## config.mk

```make
export PLATFORM = ihp-sg13g2
export DESIGN_NAME = pb_conditioner
export DESIGN_NICKNAME = d
export VERILOG_FILES = /design/src/rtl/pb_pkg.sv /design/src/rtl/pb_chan.sv /design/src/rtl/pb_conditioner.sv
export SDC_FILE = /design/constraint.sdc
export NUM_CORES = 1
export LEC_CHECK = 0
export BUFFER_PORTS_ARGS = -buffer_cell sg13g2_buf_2
export CAP_MARGIN = 20
export CORE_AREA = 35 35 180 183
export DETAILED_ROUTE_END_ITERATION = 7
export DIE_AREA = 0 0 215 218
export PLACE_DENSITY_LB_ADDON = 0.08
export SLEW_MARGIN = 30
export SYNTH_ARGS = -nofsm -noshare
export SYNTH_HDL_FRONTEND = slang
export SYNTH_SLANG_ARGS = --single-unit
```

## constraint.sdc

```tcl
create_clock -name clk -period 2.7 [get_ports clk]
set_input_delay 0.54 -clock clk [delete_from_list [all_inputs] [get_ports clk]]
set_output_delay 0.54 -clock clk [all_outputs]
set_load 0.01 [all_outputs]
```

## src/rtl/pb_pkg.sv

```systemverilog
// Shared types and constants for the push-button conditioner: channel FSM
// states, timer width and default timing parameters.
package pb_pkg;

  localparam int CNT_W = 16;
  localparam logic [CNT_W-1:0] CNT_MAX = '1;

  localparam int DEF_DB_CNT       = 4;
  localparam int DEF_REPEAT_DELAY = 16;
  localparam int DEF_REPEAT_RATE  = 4;
  localparam int DEF_LONG_CYCLES  = 64;

  typedef enum logic [1:0] {
    ST_IDLE   = 2'd0,
    ST_HELD   = 2'd1,
    ST_REPEAT = 2'd2,
    ST_DONE   = 2'd3
  } pb_state_e;

endpackage

```

## src/rtl/pb_chan.sv

```systemverilog
// One button channel: 2-flop synchronizer, debounce counter, and a hold FSM
// that produces either auto-repeat strobes or a single long-press strobe.
module pb_chan
  import pb_pkg::*;
#(
  parameter int DB_CNT    = DEF_DB_CNT,
  parameter int DELAY     = DEF_REPEAT_DELAY,
  parameter int RATE      = DEF_REPEAT_RATE,
  parameter bit REPEAT_EN = 1'b1
) (
  input  logic clk,
  input  logic rst,
  input  logic pb_n,
  output logic level,
  output logic pulse,
  output logic long_pulse
);

  localparam logic [CNT_W-1:0] DB_LAST    = CNT_W'(DB_CNT - 1);
  localparam logic [CNT_W-1:0] DELAY_LAST = CNT_W'(DELAY - 1);
  localparam logic [CNT_W-1:0] RATE_LAST  = CNT_W'(RATE - 1);

  logic             sync1_q, sync1_d;
  logic             sync2_q, sync2_d;
  logic [CNT_W-1:0] db_cnt_q, db_cnt_d;
  logic             level_q, level_d;
  logic             press_evt, rel_evt;
  pb_state_e        state_q, state_d;
  logic [CNT_W-1:0] tmr_q, tmr_d;
  logic [CNT_W-1:0] tmr_inc;
  logic             pulse_q, pulse_d;
  logic             long_q, long_d;

  always_comb begin
    sync1_d = pb_n;
    sync2_d = sync1_q;
  end

  // Debounce: count consecutive samples that disagree with the accepted level.
  always_comb begin
    db_cnt_d  = '0;
    level_d   = level_q;
    press_evt = 1'b0;
    rel_evt   = 1'b0;
    if (~sync2_q != level_q) begin
      if (db_cnt_q == DB_LAST) begin
        level_d   = ~level_q;
        press_evt = ~level_q;
        rel_evt   = level_q;
      end else begin
        db_cnt_d = db_cnt_q + 1'b1;
      end
    end
  end

  assign tmr_inc = (tmr_q == CNT_MAX) ? tmr_q : tmr_q + 1'b1;

  // Hold FSM; a release always wins over a timer expiring in the same cycle.
  always_comb begin
    state_d = state_q;
    tmr_d   = tmr_q;
    pulse_d = 1'b0;
    long_d  = 1'b0;
    case (state_q)
      ST_IDLE: begin
        if (press_evt) begin
          state_d = ST_HELD;
          tmr_d   = '0;
          pulse_d = 1'b1;
        end
      end
      ST_HELD: begin
        if (rel_evt) begin
          state_d = ST_IDLE;
          tmr_d   = '0;
        end else if (tmr_q == DELAY_LAST) begin
          tmr_d = '0;
          if (REPEAT_EN) begin
            state_d = ST_REPEAT;
            pulse_d = 1'b1;
          end else begin
            state_d = ST_DONE;
            long_d  = 1'b1;
          end
        end else begin
          tmr_d = tmr_inc;
        end
      end
      ST_REPEAT: begin
        if (rel_evt) begin
          state_d = ST_IDLE;
          tmr_d   = '0;
        end else if (tmr_q == RATE_LAST) begin
          tmr_d   = '0;
          pulse_d = 1'b1;
        end else begin
          tmr_d = tmr_inc;
        end
      end
      ST_DONE: begin
        if (rel_evt) begin
          state_d = ST_IDLE;
          tmr_d   = '0;
        end
      end
      default: begin
        state_d = ST_IDLE;
        tmr_d   = '0;
      end
    endcase
  end

  always_ff @(posedge clk) begin
    if (rst) begin
      sync1_q  <= 1'b1;
      sync2_q  <= 1'b1;
      db_cnt_q <= '0;
      level_q  <= 1'b0;
      state_q  <= ST_IDLE;
      tmr_q    <= '0;
      pulse_q  <= 1'b0;
      long_q   <= 1'b0;
    end else begin
      sync1_q  <= sync1_d;
      sync2_q  <= sync2_d;
      db_cnt_q <= db_cnt_d;
      level_q  <= level_d;
      state_q  <= state_d;
      tmr_q    <= tmr_d;
      pulse_q  <= pulse_d;
      long_q   <= long_d;
    end
  end

  assign level      = level_q;
  assign pulse      = pulse_q;
  assign long_pulse = long_q;

endmodule

```

## src/rtl/pb_conditioner.sv

```systemverilog
// Conditions the set, digit and hour buttons of a clock-setting panel into
// debounced levels, press/repeat strobes and a long-press strobe on set.
module pb_conditioner
  import pb_pkg::*;
#(
  parameter int DB_CNT       = DEF_DB_CNT,
  parameter int REPEAT_DELAY = DEF_REPEAT_DELAY,
  parameter int REPEAT_RATE  = DEF_REPEAT_RATE,
  parameter int LONG_CYCLES  = DEF_LONG_CYCLES
) (
  input  logic clk,
  input  logic rst,
  input  logic pb_s,
  input  logic pb_d,
  input  logic pb_h,
  output logic s_level,
  output logic d_level,
  output logic h_level,
  output logic s_pulse,
  output logic d_pulse,
  output logic h_pulse,
  output logic s_long
);

  logic s_long_w, d_long_w, h_long_w;

  pb_chan #(
    .DB_CNT   (DB_CNT),
    .DELAY    (LONG_CYCLES),
    .RATE     (REPEAT_RATE),
    .REPEAT_EN(1'b0)
  ) u_chan_s (
    .clk       (clk),
    .rst       (rst),
    .pb_n      (pb_s),
    .level     (s_level),
    .pulse     (s_pulse),
    .long_pulse(s_long_w)
  );

  pb_chan #(
    .DB_CNT   (DB_CNT),
    .DELAY    (REPEAT_DELAY),
    .RATE     (REPEAT_RATE),
    .REPEAT_EN(1'b1)
  ) u_chan_d (
    .clk       (clk),
    .rst       (rst),
    .pb_n      (pb_d),
    .level     (d_level),
    .pulse     (d_pulse),
    .long_pulse(d_long_w)
  );

  pb_chan #(
    .DB_CNT   (DB_CNT),
    .DELAY    (REPEAT_DELAY),
    .RATE     (REPEAT_RATE),
    .REPEAT_EN(1'b1)
  ) u_chan_h (
    .clk       (clk),
    .rst       (rst),
    .pb_n      (pb_h),
    .level     (h_level),
    .pulse     (h_pulse),
    .long_pulse(h_long_w)
  );

  // Repeat-mode channels never raise long_pulse, so folding them in is harmless.
  assign s_long = s_long_w | d_long_w | h_long_w;

endmodule

```

# After elaboration in Yosys (flattened, before gate mapping)
# Cells that the tools add are included.
[word_totals]
latch_bits = 0
mem_bits_rw = 0
mem_count = 0
elab_cells = 161
regBits = 115
out_inout_bits = 7
rom_bits = 0
[classes]
n_lt_le_gt_ge = 0
muxes = 68
n_mul = 0
shifts = 0
eq_ne = 36
div = 0
add_sub_neg = 6
reduce_logical = 19
n_bitwise = 10
[ops]
columns = ["operator", "n"]
rows = [
  ["16-bit two-way mux", 21],
  ["16-bit one-hot mux with 4 select lines", 3],
  ["16-bit by 1-bit adder with 16-bit output, second input constant", 6],
  ["16-bit by 2-bit == test with 1-bit output, second input constant", 6],
  ["16-bit == test, second input constant", 3],
  ["16-bit by 4-bit == test with 1-bit output, second input constant", 2],
  ["1-bit two-way mux", 26],
  ["2-bit two-way mux", 12],
  ["2-bit by 1-bit inequality test with 1-bit output, second input constant", 9],
  ["2-bit one-hot mux with 3 select lines", 3],
  ["16-bit by 6-bit == test with 1-bit output, second input constant", 1],
  ["2-bit == test, second input constant", 6],
  ["2-bit AND reduction", 6],
  ["3-bit OR reduction", 4],
  ["1-bit NOT", 10],
  ["3-bit by 1-bit inequality test with 1-bit output, second input constant", 3],
  ["3-bit AND reduction", 3],
  ["2-bit by 1-bit == test with 1-bit output, second input constant", 3],
  ["2-bit logical NOT", 3],
  ["1-bit one-hot mux with 3 select lines", 2],
  ["2-bit OR reduction", 3],
  ["1-bit inequality test", 3],
  ["1-bit one-hot mux with 2 select lines", 1],
]

# Longest topological paths before layout
# Gate-level depths: netlist of the first run.
[logic_depth]
depth_word = 5
mapped_depth = 10
mapped_depth_nobuf = 6

# Hierarchy
# A second synthesis of the first run with hierarchy kept.
[hier_totals]
cells_unflattened = 746
hier_area_um2 = 11857.0
[by_module_without_submodules]
columns = ["mod", "area_per_inst_um2", "instances", "cells_per_inst"]
rows = [
  ["pb_chan at u_chan_d ...", 3895.5, 2, 246],
  ["pb_chan at u_chan_s", 4053.3, 1, 253],
  ["pb_conditioner", 12.7, 1, 1],
]

# Worst setup path before layout of the first run
# No wires, ideal clock.
[synth_timing]
path_kind = "input port to flip-flop"
from = "input rst"
to = "register u_chan_s.db_cnt_q[10]"
setup_slack_ps = 1303
t_required_ps = 2578
arrival_time_ps = 1275
cell_stages = 7
path_buffers = 4
path_cell_list = "buf_1 -> inv_1 -> buf_1 -> nand3_1 -> buf_1 -> buf_1 -> nor2_1"
[synth_between]
elab_chain_len = 1
[synth_lines]
columns = ["element", "line", "source"]
rows = [
  ["start, declared", "pb_conditioner.sv:12", "input logic rst,"],
  ["3-bit OR reduction (no line)", "n/a", ""],
  ["end signal, assigned", "pb_chan.sv:126", "db_cnt_q <= db_cnt_d;"],
  ["end, declared", "pb_chan.sv:25", "logic [CNT_W-1:0] db_cnt_q, db_cnt_d;"],
]
# No other way between the ends.
# A chain may end at the register's enable or synchronous reset.

# Final worst setup path of the first run
[layout_timing]
from = "register u_chan_h.db_cnt_q[4]"
to = "register u_chan_h.tmr_q[13]"
[layout_between]
elab_chain_len = 5
word_cells_on_any_way = 11
cone_classes = "eq/ne: 3; mux: 7; reduce/logical: 1"
[layout_lines]
columns = ["element", "line", "source"]
rows = [
  ["start, declared", "pb_chan.sv:25", ""],
  ["start signal, assigned", "pb_chan.sv:126", ""],
  ["16-bit by 2-bit == test with 1-bit output (*)", "pb_chan.sv:46", "if (db_cnt_q == DB_LAST) begin"],
  ["1-bit two-way mux", "pb_chan.sv:46", ""],
  ["1-bit two-way mux", "pb_chan.sv:45", "if (~sync2_q != level_q) begin"],
  ["16-bit two-way mux, or another cell as far along", "pb_chan.sv:90", "if (rel_evt) begin"],
  ["16-bit one-hot mux with 4 select lines or 2-bit AND reduction (tied branches)", "n/a", ""],
  ["end signal, assigned", "pb_chan.sv:129", "tmr_q <= tmr_d;"],
  ["end, declared", "pb_chan.sv:29", "logic [CNT_W-1:0] tmr_q, tmr_d;"],
]
# Mark *: on every way between the ends. The rest lies on a longest branch, timed or not.

==> impl_metrics.py, run 1 <==
metrics = {
    "hold_path": {
        "whs_path_depth": 1,
        "hold_path_end": "u_chan_h.sync2_q$_SDFF_PP1_",
        "hp-start": "u_chan_h.sync1_q$_SDFF_PP1_",
        "hp-class": "reg -> reg",
    },
    "sta": {
        "rsz0062_at_grt": "no",
        "slew_viol_final": 0,
        "hold_viol": 0,
        "slew_headroom": 0.856,
        "fin_skew_ns": 0.0222,
        "fin_tns_setup_ns": 0,
        "finalCritPeriodShare": 0.638,
        "clock.fmax_mhz": 580,
        "worst_pin_slew_ns": 0.361,
        "drv_fanout": 1,
        "period_needed_ns": 1.72,
        "final-setup-viol-count": 0,
    },
    "drt": {
        "drcViolationCount": 0,
        "wl_per_cell_um": 20.6,
        "drtPass1Iterations": 4,
        "wirelength_um": 19500,
        "routed_via_density": 6.06,
        "ant_nets": 0,
        "num_vias": 5741,
        "drt-initial-drc-count": 501,
    },
    "clocking": {
        "cts_max_level": 5,
        "clkLatencyLatePin_ns": 0.38,
        "cts_resized": 0,
        "root_buffer": "buf_8",
        "cts_buffers": 49,
        "path_clk_slew_ns": 0.02,
        "cts_tree": "done",
        "clkSinkCount": 115,
        "clock_path_buffers": 3,
        "cts_setup_buffers": 0,
        "holdBufCountCts": 0,
    },
    "placed_design": {
        "placed_area_um2": 12700,
        "place_hpwl_um": 14300,
        "place_congestion": 0.469,
        "port_buffers": 11,
    },
    "pwr": {
        "combPwrFrac": 0.021,
        "p_per_area_nw_per_um2": 341,
        "peakVddDrop_mv": 6.43,
        "seq_power_share": 0.476,
        "power_switching_mw": 0.760,
        "internal-power_mw": 4.11,
        "clockPowerShare": 0.503,
        "swShare": 0.156,
        "p_leak_nw": 482,
    },
    "critical_path": {
        "arrival_ns": 1.96,
        "worstReg2RegStart": "u_chan_h.db_cnt_q[4]$_SDFF_PP0_",
        "critPathLaunch": "u_chan_h.db_cnt_q[4]$_SDFF_PP0_",
        "cp.required_ns": 2.94,
        "crit_type": "reg -> reg",
        "cp-start-kind": "flop",
        "path_max_fanout": 8,
        "r2r-end": "u_chan_h.tmr_q[13]$_SDFFE_PP0P_",
        "rr_worst_depth": 7,
        "ff2ff_setup_slack_ns": 0.98,
        "setup.worst_path.end_class": "flop",
    },
    "global_routing": {
        "grt_max_degree": 17,
        "overflow": 0,
        "antenna_found_initial": 0,
        "grt_pass1_wl_um": 32600,
        "grt_pass1_vias": 5646,
        "grt.total_usage": 0.0563,
    },
    "logic_synthesis": {
        "synth_most_common_cell": "dfrbpq_1",
        "synth-seq-cells": 115,
        "synth.top_cell.area_share": 0.454,
        "synthTopCellsByCount": "dfrbpq_1, o21ai_1, nor2_1",
        "synthCells": 801,
        "syn-cell-area_um2": 12400,
        "ys_types": 35,
        "synth_largest_area_cell": "dfrbpq_1",
        "netlist_top_cells_area": "dfrbpq_1, o21ai_1, nor2_1",
        "yosys_warnings": 1,
        "yosysSeqAreaShare": 0.454,
        "synth_area_per_cell_um2": 15.5,
        "ys.flop_type": "dfrbpq_1",
    },
    "die": {
        "die_area_um2": 46900,
        "die_x_um": 215,
        "die_y_um": 218,
        "tap_cells": 0,
        "placementRows": 38,
        "core_area_um2": 20800,
        "ios": 12,
        "initial_core_util": 0.596,
    },
    "outcome": {
        "violations": "fanout limit",
        "status": "complete, but fails checks",
    },
    "flow_run": {
        "cap_violations": 0,
    },
    "finish": {
        "synthToLayoutAreaGrowth_pct": 15.2,
        "finish.utilization": 0.687,
        "fin_nets": 941,
        "ff_latch_area_um2": 5630,
        "multi_input_area_um2": 5780,
        "nFillCells": 1021,
        "diodes": 0,
        "drive_gt1_frac": 0.0760,
        "finalInstanceArea_um2": 14300,
    },
}
-- power groups by stage --
stage               sequential (mW)  clock (mW)  combinational [mW]
floorplan                      2.34           0              0.0897
global placement               2.34           0              0.0980
detailed placement             2.34           0               0.100
CTS                            2.32        2.48               0.100
global route                   2.32        2.58               0.117
finish                         2.32        2.45               0.103
-- metal layers --
| metal | wire length (um) | share of wire | track usage | up-vias |
|---|---|---|---|---|
| Metal1 | - | - | - | 3025 |
| Metal2 | 10500 | 0.54 | 0.143 | 2534 |
| Metal3 | 8190 | 0.42 | 0.0878 | 182 |
| Metal4 | 851 | 0.044 | 0 | 0 |
| Metal5 | 0 | 0 | 0 | - |
-- registers in the layout, summed over array words and instances (netlist names), 2 cells and up --
register           count
u_chan_s.tmr_q        16
u_chan_h.state_q       2
u_chan_s.db_cnt_q     16
u_chan_h.db_cnt_q     16
u_chan_s.state_q       2
u_chan_h.tmr_q        16
u_chan_d.tmr_q        16
u_chan_d.state_q       2
u_chan_d.db_cnt_q     16
-- per-stage QoR --
stage	cells	total power, mW	setup slack, ns	hold WS (ns)
3_5_place_dp	885	2.44	1.03	0.274
2_1_floorplan	915	2.43	1.30	0.266
4_1_cts	947	4.90	1.00	0.282
5_1_grt	947	5.02	0.822	0.289
6_report	947	4.87	0.977	0.279
3_3_place_gp	885	2.44	1.08	0.269
-- critical path: stages, from the launching register on --
cell	delay, ns
dfrbpq_1	0.21
or4_1	0.23
or4_1	0.25
nor4_2	0.31
nor2_2	0.18
buf_1	0.19
a21oi_1	0.13
nor3_1	0.08
-- cell families (layout without fill, tap and decap cells) --
kind of cell	Yosys count	after routing	synth area share
AO/OA/AOI/OAI	160	160	0.125
XOR/XNOR	46	46	0.0538
buffers and inverters	99	131	0.0799
flip-flops	115	115	0.454
multiplexers	1	1	0.00146
other	1	115	0.000585
AND/OR/NAND/NOR	379	379	0.286
-- how the worst max path moves through the flow --
| stage | end | slack [ns] |
|---|---|---|
| final | u_chan_h.tmr_q[13]$_SDFFE_PP0P_ | 0.98 |
| after global routing | u_chan_d.tmr_q[15]$_SDFFE_PP0P_ | 0.82 |
| after CTS | u_chan_h.tmr_q[14]$_SDFFE_PP0P_ | 1.00 |
| after detailed placement | u_chan_d.tmr_q[4]$_SDFFE_PP0P_ | 1.03 |
| after global placement | u_chan_h.tmr_q[2]$_SDFFE_PP0P_ | 1.08 |
| after floorplan | u_chan_s.db_cnt_q[10]$_SDFF_PP0_ | 1.30 |
-- placed cells by master, fill, tap and decap left out, types with 4 or more instances in the layout --
| master | synthesis | layout |
|---|---|---|
| nor4_1 | 17 | 17 |
| a22oi_1 | 4 | 4 |
| nand4_1 | 25 | 25 |
| buf_8 | 10 | 33 |
| nor3_1 | 35 | 35 |
| nand2b_1 | 21 | 21 |
| tiehi | 1 | 115 |
| buf_1 | 34 | 37 |
| nand3_1 | 32 | 32 |
| a21o_1 | 8 | 8 |
| dfrbpq_1 | 115 | 115 |
| xor2_1 | 33 | 33 |
| inv_1 | 21 | 34 |
| xnor2_1 | 13 | 13 |
| o21ai_1 | 83 | 83 |
| nor2_1 | 78 | 78 |
| a21oi_1 | 54 | 54 |
| buf_2 | 18 | 11 |
| a221oi_1 | 11 | 11 |
| and4_1 | 19 | 19 |
| or2_1 | 12 | 12 |
| buf_16 | 0 | 16 |
| and2_1 | 34 | 34 |
| nor2b_1 | 18 | 18 |
| nand2_1 | 57 | 57 |
| and3_1 | 11 | 11 |
| nor4_2 | 5 | 5 |
-- final cells by class --
| type | instances | share of cell area |
|---|---|---|
| inverter | 21 | 0.00799 |
| multi-input combinational | 586 | 0.404 |
| sequential | 115 | 0.394 |
| tie | 115 | 0.0583 |
| clock inverter | 13 | 0.00495 |
| timing repair buffer | 48 | 0.0257 |
| clock buffer | 49 | 0.105 |
(Power assumes the default switching activity.)
==> run 2: changes to the inputs <==
clock period = 1.7 ns   (was 2.7 ns; I/O delays follow)
==> impl_metrics.py, run 2 (same netlist as run 1, synthesis figures left out) <==
metrics = {
    "outcome": {
        "status": "complete, but fails checks",
        "violations": "fanout limit",
    },
    "drt": {
        "drtPass1Iterations": 5,
        "wirelength_um": 19400,
        "drt-initial-drc-count": 385,
        "wl_per_cell_um": 20.3,
        "routed_via_density": 5.98,
        "num_vias": 5726,
        "ant_nets": 0,
        "drcViolationCount": 0,
    },
    "sta": {
        "slew_headroom": 0.870,
        "final-setup-viol-count": 0,
        "worst_pin_slew_ns": 0.327,
        "clock.fmax_mhz": 635,
        "hold_viol": 0,
        "fin_skew_ns": 0.00740,
        "slew_viol_final": 0,
        "period_needed_ns": 1.57,
        "worst_slack_ns": 0.125,
        "drv_fanout": 1,
        "fin_tns_setup_ns": 0,
        "rsz0062_at_grt": "no",
        "finalCritPeriodShare": 0.926,
    },
    "critical_path": {
        "cpPeakStageDelay_ns": 0.24,
        "cp_cell_sequence": "nor4_1 -> nand2_1 -> nor3_1 -> a221oi_1 -> buf_1 -> o21ai_1 -> a21oi_1",
        "cpLargestDelayFamily": "simple AND/OR/NAND/NOR gates",
        "critPathSlowestCell": "nor4_1",
        "crit_type": "reg -> reg",
        "arrival_ns": 1.81,
        "cp.required_ns": 1.94,
        "setup.worst_path.end_class": "flop",
        "cp-start-kind": "flop",
        "path_max_fanout": 8,
        "cp.buffers_inverters": 1,
    },
    "clocking": {
        "cts_max_level": 5,
        "clkLatencyLatePin_ns": 0.36,
        "clkSinkCount": 115,
        "path_clk_slew_ns": 0.03,
        "root_buffer": "buf_8",
        "cts_buffers": 49,
        "clock_path_buffers": 3,
        "cts_tree": "done",
    },
    "global_routing": {
        "grt_pass1_vias": 5567,
        "antenna_found_initial": 0,
        "grt.total_usage": 0.0549,
        "grt_pass1_wl_um": 31900,
        "overflow": 0,
        "grt_max_degree": 17,
    },
    "finish": {
        "diodes": 0,
        "synthToLayoutAreaGrowth_pct": 16.0,
        "drive_gt1_frac": 0.0793,
        "multi_input_area_um2": 5790,
        "finalInstanceArea_um2": 14400,
        "final_cell_mix": "dfrbpq_1, tiehi, o21ai_1",
        "finish.utilization": 0.692,
        "nFillCells": 1010,
        "ff_latch_area_um2": 5630,
        "fin_nets": 952,
    },
    "die": {
        "core_area_um2": 20800,
        "die_y_um": 218,
        "die_x_um": 215,
        "die_area_um2": 46900,
        "placementRows": 38,
        "ios": 12,
        "initial_core_util": 0.596,
        "tap_cells": 0,
    },
    "placed_design": {
        "place_hpwl_um": 14000,
        "placed_area_um2": 12800,
        "port_buffers": 11,
        "preCtsSetupSlack_ns": 0.165,
        "place_congestion": 0.469,
    },
    "pwr": {
        "peakVddDrop_mv": 17.0,
        "p_leak_nw": 481,
        "fin_total_pwr_mw": 7.73,
        "p_per_area_nw_per_um2": 536,
    },
    "flow_run": {
        "cap_violations": 0,
    },
    "hold_path": {
        "hp-class": "in -> reg",
    },
}
## run 2: cell types whose count changed in the layout (fill, tap and decap cells not counted)
cell,change
nor4_2,+1
buf_2,+3
buf_1,+8
nor4_1,-1
## run 2: power by group
part | internal (mW) | switching [mW]
sequential | 3.68 | 0.0105
combinational | 0.0518 | 0.113
clock | 2.80 | 1.07
total | 6.53 | 1.19
## run 2: worst paths after layout
check	cells past startpoint	slack, ns	to	startpoint
worst min register to register	1	0.28	u_chan_h.sync2_q$_SDFF_PP1_	u_chan_h.sync1_q$_SDFF_PP1_
worst min-delay path	2	0.14	u_chan_s.sync1_q$_SDFF_PP1_	pb_s
worst max-delay path	7	0.13	u_chan_h.tmr_q[6]$_SDFFE_PP0P_	u_chan_h.db_cnt_q[12]$_SDFF_PP0_
worst max register to register	7	0.13	u_chan_h.tmr_q[6]$_SDFFE_PP0P_	u_chan_h.db_cnt_q[12]$_SDFF_PP0_
## run 2: what timing repair did
item                                    CTS  global route
endpoints found under the setup margin    0            10
hold buffers                              0             0
resized for setup                         0             1
setup buffers                             0             2
## run 2: routing by layer
| layer | wire, um | share of wire | track usage |
|---|---|---|---|
| Metal3 | 8250 | 0.42 | 0.0874 |
| Metal5 | 17 | 0.00088 | 0 |
| Metal4 | 749 | 0.039 | 0 |
| Metal2 | 10400 | 0.54 | 0.137 |
## run 2: cell type report
class,count,area share
multi-input combinational,586,0.402
sequential,115,0.391
clock buffer,49,0.104
tie,115,0.0579
timing repair buffer,59,0.0315
inverter,21,0.00794
clock inverter,13,0.00491
## run 2: through the flow
step	instances	hold WS [ns]
floorplan	915	0.266
global route	958	0.120
finish	958	0.141
CTS	956	0.123
detailed placement	894	0.279
global placement	894	0.271
==> run 3: changes to the inputs <==
CORE_AREA = 35 35 177 180   (was 35 35 180 183)
DIE_AREA = 0 0 212 215   (was 0 0 215 218)
SYNTH_HIERARCHICAL = 1   (was unset)
clock period = 2.04 ns   (was 1.7 ns; I/O delays follow)
==> impl_metrics.py, run 3 <==
metrics = {
    "outcome": {
        "status": "complete, but fails checks",
        "violations": "fanout limit",
    },
    "sta": {
        "hold_viol": 0,
        "slew_viol_final": 0,
        "slew_headroom": 0.840,
        "final-setup-viol-count": 0,
        "rsz0062_at_grt": "no",
        "period_needed_ns": 1.71,
        "worst_slack_ns": 0.331,
        "fin_tns_setup_ns": 0,
        "finalCritPeriodShare": 0.838,
        "worst_pin_slew_ns": 0.402,
        "fin_skew_ns": 0.00723,
        "clock.fmax_mhz": 585,
        "drv_fanout": 1,
    },
    "hold_path": {
        "hp-start": "pb_s",
        "hold_path_end": "u_chan_s/sync1_q$_SDFF_PP1_",
        "whs_path_depth": 2,
        "hp-class": "in -> reg",
    },
    "critical_path": {
        "crit_type": "reg -> reg",
        "cp-start-kind": "flop",
        "worstReg2RegStart": "u_chan_s/db_cnt_q[0]$_SDFF_PP0_",
        "arrival_ns": 1.95,
        "setup.worst_path.end_class": "flop",
        "cp.required_ns": 2.28,
        "ff2ff_setup_slack_ns": 0.33,
        "r2r-end": "u_chan_s/tmr_q[9]$_SDFFE_PP0P_",
        "rr_worst_depth": 7,
        "path_max_fanout": 8,
    },
    "logic_synthesis": {
        "synth_largest_area_cell": "dfrbpq_1",
        "synth_comb_area_leader": "simple AND/OR/NAND/NOR gates",
        "ys_types": 34,
        "yosys_warnings": 6,
        "ys.flop_type": "dfrbpq_1",
        "synth.top_cell.area_share": 0.475,
        "synth_area_per_cell_um2": 15.9,
        "synthCells": 746,
        "yosys-mux-area-fraction": 0.00153,
        "synth_compound_gate_area_share": 0.132,
        "netlist_top_cells_area": "dfrbpq_1, o21ai_1, nor2_1",
        "synthTopCellsByCount": "dfrbpq_1, nor2_1, o21ai_1",
        "synth_xor_area_frac": 0.0588,
        "yosys.area_share.simple": 0.285,
        "yosysSeqAreaShare": 0.475,
        "synth-seq-cells": 115,
        "synth_most_common_cell": "dfrbpq_1",
        "syn-cell-area_um2": 11900,
    },
    "pwr": {
        "p_leak_nw": 428,
        "p_per_area_nw_per_um2": 453,
        "fin_total_pwr_mw": 6.47,
        "peakVddDrop_mv": 6.01,
    },
    "clocking": {
        "clkLatencyLatePin_ns": 0.37,
        "path_clk_slew_ns": 0.02,
        "cts_resized": 0,
        "cts_buffers": 49,
        "root_buffer": "buf_8",
        "cts_max_level": 5,
        "clkSinkCount": 115,
        "cts_tree": "done",
        "holdBufCountCts": 0,
        "clock_path_buffers": 3,
        "cts_setup_buffers": 0,
    },
    "drt": {
        "routed_via_density": 6.17,
        "drcViolationCount": 0,
        "num_vias": 5791,
        "wl_per_cell_um": 20.7,
        "drt-initial-drc-count": 314,
        "ant_nets": 0,
        "drtPass1Iterations": 4,
        "wirelength_um": 19400,
    },
    "finish": {
        "diodes": 0,
        "finish.utilization": 0.720,
        "ff_latch_area_um2": 5630,
        "fin_nets": 932,
        "nFillCells": 912,
        "final_cell_mix": "dfrbpq_1, tiehi, nor2_1, o21ai_1, nand2_1",
        "multi_input_area_um2": 5660,
        "final_cell_count_no_fill": 938,
        "drive_gt1_frac": 0.0885,
        "synthToLayoutAreaGrowth_pct": 20.3,
    },
    "flow_run": {
        "cap_violations": 0,
    },
    "die": {
        "die_y_um": 215,
        "die_area_um2": 45600,
        "placementRows": 37,
        "core_area_um2": 19800,
        "die_x_um": 212,
        "ios": 12,
        "initial_core_util": 0.599,
        "tap_cells": 0,
    },
    "placed_design": {
        "preCtsSetupSlack_ns": 0.363,
        "dp_cells": 876,
        "place_congestion": 0.461,
        "place_hpwl_um": 13700,
        "port_buffers": 11,
    },
    "global_routing": {
        "overflow": 0,
        "antenna_found_initial": 0,
        "grt.total_usage": 0.0574,
        "grt_max_degree": 17,
        "grt_pass1_vias": 5638,
        "grt_pass1_wl_um": 32500,
    },
}
==> run 3: layout make-up <==
type | instances | share of cell area
clock buffer | 49 | 0.105
clock inverter | 13 | 0.00496
inverter | 32 | 0.0122
multi-input combinational | 564 | 0.397
sequential | 115 | 0.395
tie | 117 | 0.0595
timing repair buffer | 48 | 0.0260
==> run 3: layer usage <==
metal / GRT usage / vias to the layer above / wire length, um
Metal1: - / 2982 / -
Metal2: 0.151 / 2641 / 10900
Metal3: 0.0844 / 164 / 7850
Metal4: 0.00163 / 4 / 634
Metal5: 0 / - / 7
==> run 3: worst max-delay path, stage by stage, from the launching register on <==
cell	delay (ns)
dfrbpq_1	0.22
nand2_1	0.12
nor3_2	0.16
nand4_1	0.40
a22oi_1	0.26
buf_1	0.21
a21o_1	0.14
a21oi_1	0.07
==> run 3: logic make-up (layout without fill, tap and decap cells) <==
kind of cell,after synthesis,in the layout
simple gates,357,357
compound gates,158,158
flops,115,115
buf+inv,62,142
xor+xnor,48,48
other cells,5,117
mux,1,1
==> run 3: stage by stage <==
step	cell area [um^2]	hold slack (ns)
final	14300	0.208
after global routing	14300	0.165
after CTS	14300	0.187
after detailed placement	12700	0.275
after global placement	12700	0.269
after floorplan	12700	0.266
==> run 3: worst max path at each step <==
stage                                     start                               to  slack, ns  cells past startpoint
6_report        u_chan_s/db_cnt_q[0]$_SDFF_PP0_   u_chan_s/tmr_q[9]$_SDFFE_PP0P_       0.33                      7
5_1_grt         u_chan_s/db_cnt_q[0]$_SDFF_PP0_  u_chan_s/tmr_q[11]$_SDFFE_PP0P_       0.12                      7
2_1_floorplan  u_chan_d/db_cnt_q[12]$_SDFF_PP0_   u_chan_d/tmr_q[8]$_SDFFE_PP0P_       0.74                      7
3_5_place_dp    u_chan_s/db_cnt_q[0]$_SDFF_PP0_   u_chan_s/tmr_q[9]$_SDFFE_PP0P_       0.36                      7
4_1_cts         u_chan_s/db_cnt_q[0]$_SDFF_PP0_  u_chan_s/tmr_q[11]$_SDFFE_PP0P_       0.35                      7
3_3_place_gp    u_chan_s/db_cnt_q[0]$_SDFF_PP0_   u_chan_s/tmr_q[5]$_SDFFE_PP0P_       0.42                      7
==> run 3: power by group <==
group,switching [mW],internal (mW)
Sequential,0.0121,3.06
Clock,0.913,2.34
Combinational,0.101,0.0385
Total,1.03,5.44
